[src/rtl/imm_ext_arbiter.sv]
// Shared immediate sign-extension stage for the SPU even- and odd-pipe decoders.
// A round-robin arbiter accepts one request per cycle. The chosen field is extended
// to DATA_W bits, or extended to 32 bits and splatted, and the result is held in an
// output register behind a valid/ready handshake.
module imm_ext_arbiter #(
  parameter int unsigned DATA_W = 128,
  parameter int unsigned CNT_W  = 16
) (
  input  logic              clk,
  input  logic              reset,
  input  logic [1:0]        req_valid,
  output logic [1:0]        req_ready,
  input  logic [17:0]       req_imm0,
  input  logic [17:0]       req_imm1,
  input  logic [1:0]        req_fmt0,
  input  logic [1:0]        req_fmt1,
  input  logic              req_splat0,
  input  logic              req_splat1,
  output logic              out_valid,
  input  logic              out_ready,
  output logic [DATA_W-1:0] out_data,
  output logic              out_tag,
  output logic [CNT_W-1:0]  grant_cnt0,
  output logic [CNT_W-1:0]  grant_cnt1
);

  typedef enum logic {StEmpty, StFull} state_e;

  state_e              state_q, state_d;
  logic                rr_ptr_q;
  logic [DATA_W-1:0]   out_data_q;
  logic                out_tag_q;
  logic [CNT_W-1:0]    cnt0_q, cnt1_q;

  logic                can_load;
  logic                grant;
  logic                win;
  logic [DATA_W-1:0]   win_data;

  // Sign-extend the selected field width; bits above it never reach the result.
  function automatic logic [DATA_W-1:0] extend(input logic [17:0] imm, input logic [1:0] fmt,
                                               input logic splat);
    logic [31:0]       word;
    logic [DATA_W-1:0] wide;
    case (fmt)
      2'b00: begin
        word = {{25{imm[6]}}, imm[6:0]};
        wide = {{(DATA_W-7){imm[6]}}, imm[6:0]};
      end
      2'b01: begin
        word = {{22{imm[9]}}, imm[9:0]};
        wide = {{(DATA_W-10){imm[9]}}, imm[9:0]};
      end
      2'b10: begin
        word = {{16{imm[15]}}, imm[15:0]};
        wide = {{(DATA_W-16){imm[15]}}, imm[15:0]};
      end
      default: begin
        word = {{14{imm[17]}}, imm[17:0]};
        wide = {{(DATA_W-18){imm[17]}}, imm[17:0]};
      end
    endcase
    return splat ? {(DATA_W/32){word}} : wide;
  endfunction

  // A new result may enter when the register is empty or is being drained this cycle.
  assign can_load = (state_q == StEmpty) || (out_valid && out_ready);

  // Round-robin arbitration; no grants while reset is asserted.
  always_comb begin
    grant = 1'b0;
    win   = 1'b0;
    if (reset && can_load) begin
      case (req_valid)
        2'b01:   begin grant = 1'b1; win = 1'b0;     end
        2'b10:   begin grant = 1'b1; win = 1'b1;     end
        2'b11:   begin grant = 1'b1; win = rr_ptr_q; end
        default: begin grant = 1'b0; win = 1'b0;     end
      endcase
    end
    req_ready = grant ? (win ? 2'b10 : 2'b01) : 2'b00;
    win_data  = win ? extend(req_imm1, req_fmt1, req_splat1)
                    : extend(req_imm0, req_fmt0, req_splat0);
  end

  // State register.
  always_ff @(posedge clk or negedge reset) begin
    if (!reset) state_q <= StEmpty;
    else        state_q <= state_d;
  end

  // Next state: a grant always fills; a drain without a grant empties.
  always_comb begin
    state_d = state_q;
    if (grant)                                    state_d = StFull;
    else if (state_q == StFull && out_ready)      state_d = StEmpty;
  end

  // Outputs decoded from state and datapath registers.
  always_comb begin
    out_valid  = (state_q == StFull);
    out_data   = out_data_q;
    out_tag    = out_tag_q;
    grant_cnt0 = cnt0_q;
    grant_cnt1 = cnt1_q;
  end

  // Result register, round-robin pointer and saturating grant counters.
  always_ff @(posedge clk or negedge reset) begin
    if (!reset) begin
      out_data_q <= '0;
      out_tag_q  <= 1'b0;
      rr_ptr_q   <= 1'b0;
      cnt0_q     <= '0;
      cnt1_q     <= '0;
    end else if (grant) begin
      out_data_q <= win_data;
      out_tag_q  <= win;
      rr_ptr_q   <= ~win;
      if (win) begin
        if (cnt1_q != '1) cnt1_q <= cnt1_q + CNT_W'(1);
      end else begin
        if (cnt0_q != '1) cnt0_q <= cnt0_q + CNT_W'(1);
      end
    end
  end

endmodule

[config.mk]
export PLATFORM = ihp-sg13g2
export DESIGN_NAME = imm_ext_arbiter
export DESIGN_NICKNAME = d
export VERILOG_FILES = /design/src/rtl/imm_ext_arbiter.sv
export SDC_FILE = /design/constraint.sdc
export NUM_CORES = 1
export LEC_CHECK = 0
export ABC_AREA = 1
export ABC_CLOCK_PERIOD_IN_PS = 2000
export BUFFER_PORTS_ARGS = -buffer_cell sg13g2_buf_2
export CAP_MARGIN = 20
export CORE_MARGIN = 25
export CORE_UTILIZATION = 45
export CTS_CLUSTER_DIAMETER = 50
export DETAILED_ROUTE_END_ITERATION = 12
export HOLD_SLACK_MARGIN = 0.15
export PLACE_DENSITY = 0.76
export SYNTH_ARGS = -nofsm -noshare
export SYNTH_HDL_FRONTEND = slang
export SYNTH_SLANG_ARGS = --single-unit
export TNS_END_PERCENT = 5
[constraint.sdc]
create_clock -name clk -period 2 [get_ports clk]
set_input_delay 0 -clock clk [delete_from_list [all_inputs] [get_ports clk]]
set_output_delay 0 -clock clk [all_outputs]
set_load 0.05 [all_outputs]
# --- Yosys cells after proc, flatten, opt, wreduce, memory -nomap -nowiden ---
# Cells that the tools add are included.
word_totals:
  output_inout_bits: 164
  regBits: 163
  rom_bits: 0
  ramBits: 0
  n_memories: 0
  word_cells: 43
  in_bits: 47
  latch_bits: 0
classes:
  n_addsub: 2
  multipliers: 0
  div_mod_pow: 0
  bitwise: 2
  n_reduce_logical: 9
  n_eq_ne: 9
  shift: 0
  order_cmp: 0
  muxes: 15
ops:
  columns: ["operator", "n"]
  rows:
  - ["$pmux W128 S3", 2]
  - ["$mux W128", 3]
  - ["$pmux W32 S3", 2]
  - ["$add A16 B1 Y16 const B", 2]
  - ["$ne A16 B16 Y1 const B", 2]
  - ["$eq A2 B2 Y1 const B", 4]
  - ["$eq A2 B1 Y1 const B", 3]
  - ["$reduce_and A3 Y1", 2]
  - ["$mux W1", 5]
  - ["$logic_not A2 Y1", 2]
  - ["$mux W2", 2]
  - ["$reduce_or A3 Y1", 1]
  - ["$logic_and A1 B1 Y1", 2]
  - ["$not A1 Y1", 2]
  - ["$pmux W1 S2", 1]
  - ["$reduce_bool A2 Y1", 1]
  - ["$logic_or A1 B1 Y1", 1]

# --- Logic depth before layout (Yosys ltp) ---
# Gate-level depths: netlist of the first run.
logic_depth:
  word_depth: 6
  mapped_depth: 12
  mapped_depth_nobuf: 10

# --- Worst setup path after synthesis of the first run ---
# No wires, ideal clock.
synth_path:
  path_kind: "reg-to-reg"
  from: "register cnt0_q[0] (netlist: grant_cnt0[0])"
  to: "register cnt0_q[9] (netlist: grant_cnt0[9])"
  period_less_slack_ns: 1.828
  n_path_buf: 2
  required_ns: 1.879
  path_slack_ns: 0.172
  stages_incl_launch_ff: 12
  setup_time_ns: 0.121
  arrival_time_ns: 1.706
  path_cell_list: "dfrbpq_1 > nand2_2 > nor3_2 > nand4_1 > nor3_2 > nand4_1 > nor3_2 > nand3_1 > buf_4 > buf_8 > nand3_1 > nand2_1"
synth_between:
  elab_chain_cells: 2
  word_cells_on_any_way: 3
  cone_classes: "1 x add/sub; 1 x eq/ne; 1 x reduce/logical"
synth_lines:
  columns: ["element", "line_no", "text"]
  rows:
  - ["start, declared", "33", "logic [CNT_W-1:0] cnt0_q, cnt1_q;"]
  - ["start signal, assigned", "123", "if (cnt0_q != '1) cnt0_q <= cnt0_q + CNT_W'(1);"]
  - ["branches (longest 2 deep; another with $add A16 B1 Y16)", null, null]
# Several ways; the timed one is not identified.
# A chain may end at the register's enable or synchronous reset.

# --- Worst setup path after layout of the first run ---
layout_path:
  from: "input req_imm0[6]"
  to: "register out_data_q[111] (netlist: out_data[111])"
layout_between:
  elab_chain_cells: 3
  word_cells_on_any_way: 4
  cone_classes: "4 x mux"
layout_lines:
  columns: ["element", "line_no", "text"]
  rows:
  - ["start, declared", "13", "input logic [17:0] req_imm0,"]
  - ["$pmux W128 S3 or $pmux W32 S3 (tied branches)", "45", "case (fmt)"]
  - ["$mux W128 (*)", "63", "return splat ? {(DATA_W/32){word}} : wide;"]
  - ["$mux W128 (*)", "82", "win_data = win ? extend(req_imm1, req_fmt1, req_splat1)"]
  - ["end signal, assigned", "117", "out_data_q <= win_data;"]
  - ["end, declared", "31", "logic [DATA_W-1:0] out_data_q;"]
# Mark *: on every way between the ends. The rest lies on a longest branch, timed or not.

==> run_results.csv, run 1 <==
group,metric,value,unit
status,outcome,"complete, but fails checks",
status,violations,"max-fanout violations",
placement,gp_routability_congestion,0.638,
timing,hold_ws,0.149,ns
pwr,cellPowerDensity,508,nW/um2
worst_hold_path,hp-start,"req_imm0[13]",
logic_synthesis,ys_warn_count,1,
global_route,grt_pass1_wl,34.4,mm
clock_network,cts_tree,"done",
timing,max_slew_margin,89.5,%
drt,drc_errors,0,
timing,finalCriticalPeriod,1.88,ns
timing,post-route-period-util,93.9,%
die,core.rowCount,34,
setup_path,worst-path-max-fanout,7,
setup_path,arrival,2.09,ns
clock_network,cts_num_sinks,70,
logic_synthesis,synthFlopType,"dfrbpq_1",
setup_path,worstSetupPathType,"in -> reg",
logic_synthesis,yosys_register_bits,70,
drt,routedWlPerCell,28.6,um
die,die_area,33100,um2
logic_synthesis,yosysMostFrequentCell,"buf_1",
logic_synthesis,synthTopCellsByCount,"buf_1, inv_1, dfrbpq_1, nand3_1, nand2_1",
global_route,first_global_vias,4560,
finish,final_cells,821,
setup_path,worstReg2RegStart,"grant_cnt0[1]",
timing,fmax,0.533,GHz
clock_network,clockBufferDepth,2,
drt,vias,4746,
pwr,leakage,472,nW
finish,layout.area.seq,3430,um2
global_route,grt_max_degree,17,
finish,drive_gt1_share,30.0,%
clock_network,root_buffer,"buf_4",
drt,viasPerCell,5.78,
global_route,grt_antenna_before_repair,0,
placement,port_buffers,210,
clock_network,clock_latency,0.33,ns
finish,syn_to_final_growth,36.4,%
logic_synthesis,synth_top_area_share,43.8,%
drt,drt_iter0_markers,311,
timing,final.setup.tns,0,ns
drt,ant_nets,0,
timing,skew,0.00442,ns
worst_hold_path,min_to,"out_data[109]",
global_route,grt_use_total,9.30,%
timing,rsz0062_at_grt,"yes",
setup_path,reg2regPathDepth,11,
setup_path,rrSetupSlack,0.14,ns
logic_synthesis,yosys.area.top_type,"dfrbpq_1",
die,coreArea,16800,um2
timing,hold_viol,0,
placement,place_ws,0.151,ns
finish,finalInstanceArea,10700,um2
finish,multiInputGateArea,2910,um2
worst_hold_path,hold_depth,6,
clock_network,clk_pin_slew_worst_paths,0.03,ns
timing,setup_viol,0,
setup_path,r2r-end,"grant_cnt0[5]",
drt,drtPass1Iterations,4,
logic_synthesis,synth.cell_area,7820,um2
run,cap_violations,0,
timing,fin_ws,0.122,ns
setup_path,cp-end-kind,"flop",
placement,placed_area,9190,um2
logic_synthesis,syn-num-nets,630,
finish,nFillCells,837,
placement,dp.cells,730,
placement,dpl.hpwl,17.8,mm
die,die_w,182,um
worst_hold_path,min_path_type,"in -> reg",
logic_synthesis,ys_seq_area_share,43.8,%
die,io_pins,211,
logic_synthesis,syn_avg_cell_area,13.4,um2
logic_synthesis,ys_top_cells_by_area,"dfrbpq_1, buf_1, nand3_1",
die,die_height,182,um
timing,finalMaxSlewViolations,0,
die,start_util,46.5,%
logic_synthesis,yosysUniqueCellTypes,22,
pwr,peakVddDrop,7.70,mV
finish,antenna_cells,0,
timing,worst_pin_slew,0.264,ns
global_route,grt_overflow,0,
timing,drv_fanout,1,
die,tap_cells,0,
setup_path,cp.required,2.22,ns
finish,layout.nets,860,
drt,routed_wirelength,23.5,mm
clock_network,cts_max_level,4,
clock_network,numCtsBuffers,17,
logic_synthesis,netlist_instances,583,
setup_path,startpoint_type,"input port",
sequential cells by signal (all words and copies together) (netlist names):
register    cells
grant_cnt0     16
grant_cnt1     16
out_data       35
out_tag         1
out_valid       1
rr_ptr_q        1
stage by stage:
stage	util, %	power [mW]
after detailed placement	54.6	4.26
final	63.4	5.42
after floorplan	-	3.74
after CTS	63.2	5.42
after global routing	63.4	5.60
after global placement	54.6	4.23
cells by family after synthesis:
group	after synthesis	synth area share, %
buffers and inverters	209	18.9
and+or+nand+nor	184	20.3
AOI/OAI and AO/OA	104	14.0
xor gates and xnor gates	16	2.97
DFF	70	43.8
where the power goes:
part	total (mW)	internal, mW	switching, mW
combinational	2.09	0.611	1.48
clock	1.04	0.618	0.421
sequential	2.29	2.16	0.129
worst max-delay path, cell delays in order:
cell	delay, ns
dlygate4sd3_1	0.37
buf_2	0.09
nand2_1	0.08
nand2_1	0.17
a21o_1	0.16
o21ai_1	0.06
o21ai_1	0.08
dlygate4sd3_1	0.40
nand2_1	0.07
nor2_1	0.05
nor2_1	0.11
a22oi_1	0.07
dlygate4sd3_1	0.39
layout make-up:
cell class / instances / area share [%]
Clock buffer: 17 / 3.67
Clock inverter: 10 / 0.510
Inverter: 86 / 4.44
Multi-Input combinational cell: 304 / 27.3
Sequential cell: 70 / 32.1
Timing Repair Buffer: 334 / 31.9
cells in the final DEF, fill, tap and decap left out, drive strengths merged, types with 10 or more instances in the layout:
master       Yosys  layout
o21ai           21      21
inv             86      96
dlygate4sd3      0      62
a22oi           43      43
nor2            22      22
a21oi           19      19
dfrbpq          70      70
nor2b           15      15
nand2           69      69
xnor2           10      10
a21o            21      21
nand3           66      66
buf            123     289
routing by layer:
metal / routed length [um] / share of wire (%) / global-route usage (%)
Metal2: 11900 / 51 / 23.8
Metal3: 10200 / 43 / 13.9
Metal4: 1360 / 5.8 / 0.753
Metal5: 0 / 0 / 0
how the worst max path moves through the flow:
stage,startpoint,endpoint,cells after the start
after CTS,grant_cnt0[1],grant_cnt0[5],10
final,req_imm0[6],out_data[111],13
after floorplan,grant_cnt0[0],grant_cnt0[9],11
after global routing,grant_cnt1[0],grant_cnt1[6],11
after detailed placement,grant_cnt1[0],grant_cnt1[1],11
after global placement,grant_cnt0[0],grant_cnt0[5],10
what timing repair did:
| item | CTS | global route |
|---|---|---|
| setup buffers | 0 | 2 |
| resized for setup | 0 | 3 |
| hold buffers | 62 | 0 |
| endpoints found under the hold margin | 48 | 0 |
| endpoints found under the setup margin | 0 | 26 |
Note: power is estimated with default switching activity, not from simulation.
==> run 2: changes to the inputs <==
CORE_MARGIN = 20   (was 25)
==> run 2 against run 1 <==
  * The flow still finishes with violations (max-fanout violations)
  * Power is 0.71% lower
  * Via count decreased by 3.1%
  * Non-clock buffer count decreased by 1
  * Sequential power about the same
  * Count of clock-buffer cells in the layout did not move
  * Critical path type unchanged
  * Critical endpoint unchanged
==> run_results.csv, run 2 (synthesis gave the netlist of run 1 again) <==
group,metric,value,unit
finish,drive_gt1_share,30.1,%
timing,drv_fanout,1,
setup_path,worstReg2RegStart,"grant_cnt0[1]",
die,die_area,29500,um2
setup_path,worst-path-max-fanout,7,
finish,antenna_cells,0,
die,die_height,172,um
finish,final_common_cell,"buf_2",
finish,largest_reg_flops,35,
global_route,first_global_vias,4631,
die,tap_cells,0,
drt,viasPerCell,5.61,
clock_network,clockBufferDepth,2,
setup_path,cp.required,2.22,ns
global_route,grt_antenna_before_repair,0,
die,coreArea,16900,um2
drt,routed_wirelength,21.8,mm
finish,finalInstanceArea,10700,um2
pwr,cellPowerDensity,503,nW/um2
status,outcome,"complete, but fails checks",
clock_network,clk_pin_slew_worst_paths,0.03,ns
setup_path,cp-end-kind,"flop",
finish,mostFrequentLayoutCells,"buf_2, inv_1, dfrbpq_1",
worst_hold_path,hp-start,"req_imm0[13]",
setup_path,reg2regPathDepth,11,
timing,final.setup.tns,0,ns
placement,gp_routability_congestion,0.542,
clock_network,cts_tree,"done",
finish,nFillCells,840,
setup_path,startpoint_type,"input port",
global_route,grt_use_total,9.81,%
placement,placed_area,9120,um2
timing,skew,0.00414,ns
timing,hold_viol,0,
timing,worst_pin_slew,0.381,ns
pwr,peakVddDrop,5.81,mV
drt,ant_nets,0,
pwr,leakage,478,nW
clock_network,root_buffer,"buf_4",
die,core.rowCount,34,
timing,fmax,0.523,GHz
global_route,grt_overflow,0,
finish,layout.nets,859,
worst_hold_path,hold_depth,6,
setup_path,worstSetupPathType,"in -> reg",
setup_path,r2r-end,"grant_cnt0[5]",
drt,routedWlPerCell,26.6,um
clock_network,clock_latency,0.33,ns
clock_network,numCtsBuffers,17,
placement,dpl.hpwl,16.3,mm
clock_network,cts_max_level,4,
setup_path,crit_path_cell_trace,"dlygate4sd3_1 > buf_2 > nand2_1 > nand2_1 > a21o_1 > o21ai_1 > o21ai_1 > dlygate4sd3_1 > nand2_1 > nor2_1 > nor2_1 > a22oi_1 > dlygate4sd3_1",
finish,syn_to_final_growth,36.7,%
timing,finalCriticalPeriod,1.91,ns
worst_hold_path,min_path_type,"in -> reg",
setup_path,cp_slowest_cell,"dlygate4sd3_1",
drt,drtPass1Iterations,4,
drt,drc_errors,0,
placement,port_buffers,210,
worst_hold_path,min_to,"out_data[109]",
setup_path,arrival,2.13,ns
status,violations,"max-fanout violations",
die,start_util,46.3,%
die,io_pins,211,
timing,max_slew_margin,84.8,%
global_route,grt_max_degree,17,
setup_path,crit_path_max_incr_delay,0.39,ns
timing,finalMaxSlewViolations,0,
setup_path,rrSetupSlack,0.14,ns
clock_network,cts_num_sinks,70,
timing,post-route-period-util,95.6,%
drt,vias,4599,
drt,drt_iter0_markers,210,
global_route,grt_pass1_wl,32.2,mm
die,die_w,172,um
timing,setup_viol,0,
run,cap_violations,0,
## run 2: where the power goes
part           total (mW)  switching (mW)  internal [mW]
logic                2.06            1.45          0.609
registers            2.29           0.125           2.16
clock network        1.03           0.417          0.618
total                5.38            1.99           3.39
## run 2: through the flow
stage | instances | hold WS [ns] | power (mW) | setup WS, ns | util [%]
final | 820 | 0.154 | 5.38 | 0.0882 | 63.3
after floorplan | 583 | 0.0822 | 3.74 | 0.172 | -
after CTS | 818 | 0.160 | 5.39 | 0.0750 | 63.1
after global routing | 820 | 0.169 | 5.58 | -0.0467 | 63.3
after detailed placement | 724 | 0.170 | 4.22 | 0.146 | 54.0
after global placement | 724 | 0.164 | 4.20 | 0.249 | 54.0
## run 2: how the worst max path moves through the flow
stage,slack (ns),endpoint,cells past startpoint,start
floorplan,0.17,grant_cnt0[9],11,grant_cnt0[0]
global placement,0.25,grant_cnt0[4],10,grant_cnt0[1]
detailed placement,0.15,grant_cnt0[7],10,grant_cnt0[1]
CTS,0.07,out_data[14],11,out_valid
global route,-0.05,grant_cnt0[5],12,grant_cnt0[1]
finish,0.09,out_data[111],13,req_imm0[6]
## run 2: repair_timing
item / in CTS / in global routing
resized for setup: 0 / 5
endpoints found under the setup margin: 0 / 25
hold endpoints to repair: 44 / 0
hold buffers: 67 / 0
setup buffers: 0 / 2
## run 2: critical path, delay by kind of cell
| family | cells | cell delay [ns] |
|---|---|---|
| buffers and inverters | 4 | 1.23 |
| and+or+nand+nor | 5 | 0.51 |
| AOI/OAI and AO/OA | 4 | 0.40 |
## run 2: routing by layer
metal | GRT usage [%] | vias to the layer above | share of wire (%) | routed length [um]
Metal2 | 24.3 | 2095 | 49 | 10700
Metal4 | 1.14 | 0 | 6.7 | 1460
Metal1 | - | 2316 | - | -
Metal5 | 0 | - | 0 | 0
Metal3 | 15.0 | 188 | 44 | 9670
## run 2: area by class of cell
class                           count  area [um2]  area share (%)
Clock buffer                       17         392            3.66
Sequential cell                    70        3430            32.1
Timing Repair Buffer              333        3430            32.0
Inverter                           86         474            4.43
Clock inverter                     10        54.4           0.509
Multi-Input combinational cell    304        2920            27.3
==> run 3: changes to the inputs <==
--- a/config.mk
+++ b/config.mk
@@ -16,3 +16,3 @@
 export HOLD_SLACK_MARGIN = 0.15
-export PLACE_DENSITY = 0.76
+export PLACE_DENSITY = 0.87
 export SYNTH_ARGS = -nofsm -noshare
==> constraint.sdc (replaced) <==
create_clock -name clk -period 2 [get_ports clk]
set_input_delay 0.4 -clock clk [delete_from_list [all_inputs] [get_ports clk]]
set_output_delay 0.4 -clock clk [all_outputs]
set_load 0.05 [all_outputs]
==> run 3 against run 2 <==
  * The flow still finishes with violations (max-fanout violations)
  * Setup slack improved by 0.040 ns
  * Global-route usage fell by 0.76 points
  * Hold slack improved by 0.083 ns
  * Combinational power down 5%
  * Routed wire length decreased by 9.8%
  * Flip-flop and latch count unchanged
  * Clock skew increased by 0.00066 ns
  * Utilization shrank 5.8 points
  * Design area down 9.1%
  * Power shrank 1.9%
  * Clock power barely moved
  * Highest routed layer unchanged
==> run_results.csv, run 3 (synthesis gave the netlist of run 1 again) <==
group,metric,value,unit
clock_network,cts_max_level,4,
setup_path,cp-end-kind,"output pin",
drt,vias,4113,
timing,setup_viol,0,
finish,largest_reg_flops,35,
setup_path,arrival,1.47,ns
worst_hold_path,min_path_type,"in -> reg",
setup_path,worst-path-max-fanout,8,
setup_path,cp.required,1.60,ns
finish,nFillCells,973,
finish,antenna_cells,0,
pwr,peakVddDrop,9.95,mV
finish,syn_to_final_growth,24.2,%
finish,drive_gt1_share,33.4,%
die,coreArea,16900,um2
global_route,first_global_vias,4139,
timing,fmax,0.534,GHz
drt,routedWlPerCell,26.0,um
clock_network,root_buffer,"buf_4",
finish,layout.nets,796,
placement,placed_area,9240,um2
die,die_area,29500,um2
die,io_pins,211,
finish,final_util,57.5,%
run,cap_violations,0,
placement,dp.cells,727,
timing,skew,0.00480,ns
finish,mostFrequentLayoutCells,"buf_2, inv_1, dfrbpq_1",
timing,hold_ws,0.237,ns
clock_network,cts_tree,"done",
clock_network,clk_pin_slew_worst_paths,0.03,ns
finish,final_cells,757,
drt,viasPerCell,5.43,
global_route,grt_use_total,9.05,%
status,outcome,"complete, but fails checks",
setup_path,cp_top_family,"buffers and inverters",
timing,final.setup.tns,0,ns
timing,finalMaxSlewViolations,0,
die,die_w,172,um
drt,drc_errors,0,
placement,gp_routability_congestion,0.512,
pwr,leakage,503,nW
clock_network,clock_latency,0.33,ns
timing,drv_fanout,1,
timing,hold_viol,0,
setup_path,crit_top_cell,"buf_8",
setup_path,cp_slowest_cell,"dfrbpq_1",
global_route,grt_max_degree,17,
setup_path,worstSetupPathType,"reg -> out",
pwr,power,5.28,mW
global_route,grt_pass1_wl,29.4,mm
timing,rsz0062_at_grt,"yes",
timing,worst_pin_slew,0.302,ns
timing,fin_ws,0.128,ns
placement,port_buffers,210,
timing,post-route-period-util,93.6,%
setup_path,crit_buf_inv,8,
finish,final_common_cell,"buf_2",
global_route,grt_antenna_before_repair,0,
timing,finalCriticalPeriod,1.87,ns
timing,max_slew_margin,88.0,%
setup_path,startpoint_type,"flop",
clock_network,cts_num_sinks,70,
die,die_height,172,um
clock_network,holdBufCountCts,0,
drt,routed_wirelength,19.7,mm
drt,ant_nets,0,
pwr,cellPowerDensity,543,nW/um2
placement,place_ws,0.127,ns
status,violations,"max-fanout violations",
finish,finalInstanceArea,9720,um2
drt,drt_iter0_markers,239,
setup_path,crit_path_max_incr_delay,0.27,ns
clock_network,clockBufferDepth,2,
die,core.rowCount,34,
die,tap_cells,0,
global_route,grt_overflow,0,
die,start_util,46.3,%
setup_path,crit_path_cell_trace,"buf_8 > buf_8 > buf_8 > buf_8 > buf_8 > buf_1 > buf_2 > buf_2",
clock_network,numCtsBuffers,17,
drt,drtPass1Iterations,4,
placement,dpl.hpwl,16.2,mm
## run 3: timing repair
action / 4_1_cts / 5_1_grt
endpoints found under the setup margin: 0 / 30
gates resized for setup: 0 / 4
setup buffers: 0 / 3
## run 3: cell type report
cell class              count  area, um2  share of cell area (%)
inverters                  86        474                    4.87
clock buffers              17        392                    4.03
clock inverters            10       54.4                   0.560
flip-flops and latches     70       3430                    35.3
repair buffers            270       2450                    25.2
multi-input cells         304       2910                    30.0
## run 3: power breakdown
part           switching, mW  total [mW]  internal [mW]
logic                   1.42        1.95          0.530
clock network          0.411        1.03          0.617
registers              0.131        2.29           2.16
## run 3: worst paths after layout
kind / slack (ns) / start / depth (start not counted) / to
setup / recovery: 0.13 / out_data[126] / 8 / out_data[122]
hold / removal: 0.24 / out_ready / 2 / out_valid
setup reg to reg: 0.14 / grant_cnt0[1] / 12 / grant_cnt0[13]
hold reg to reg: 0.30 / out_data[6] / 2 / out_data[6]
max in group asynchronous: 0.99 / reset / 4 / grant_cnt1[5]
min in group asynchronous: 0.29 / reset / 1 / out_data[9]
## run 3: metal layers
metal	global-route usage, %	routed length (um)	vias to the layer above
Metal5	0	0	-
Metal4	0.0938	696	0
Metal3	14.3	9070	115
Metal2	22.8	9940	1804
Metal1	-	-	2194
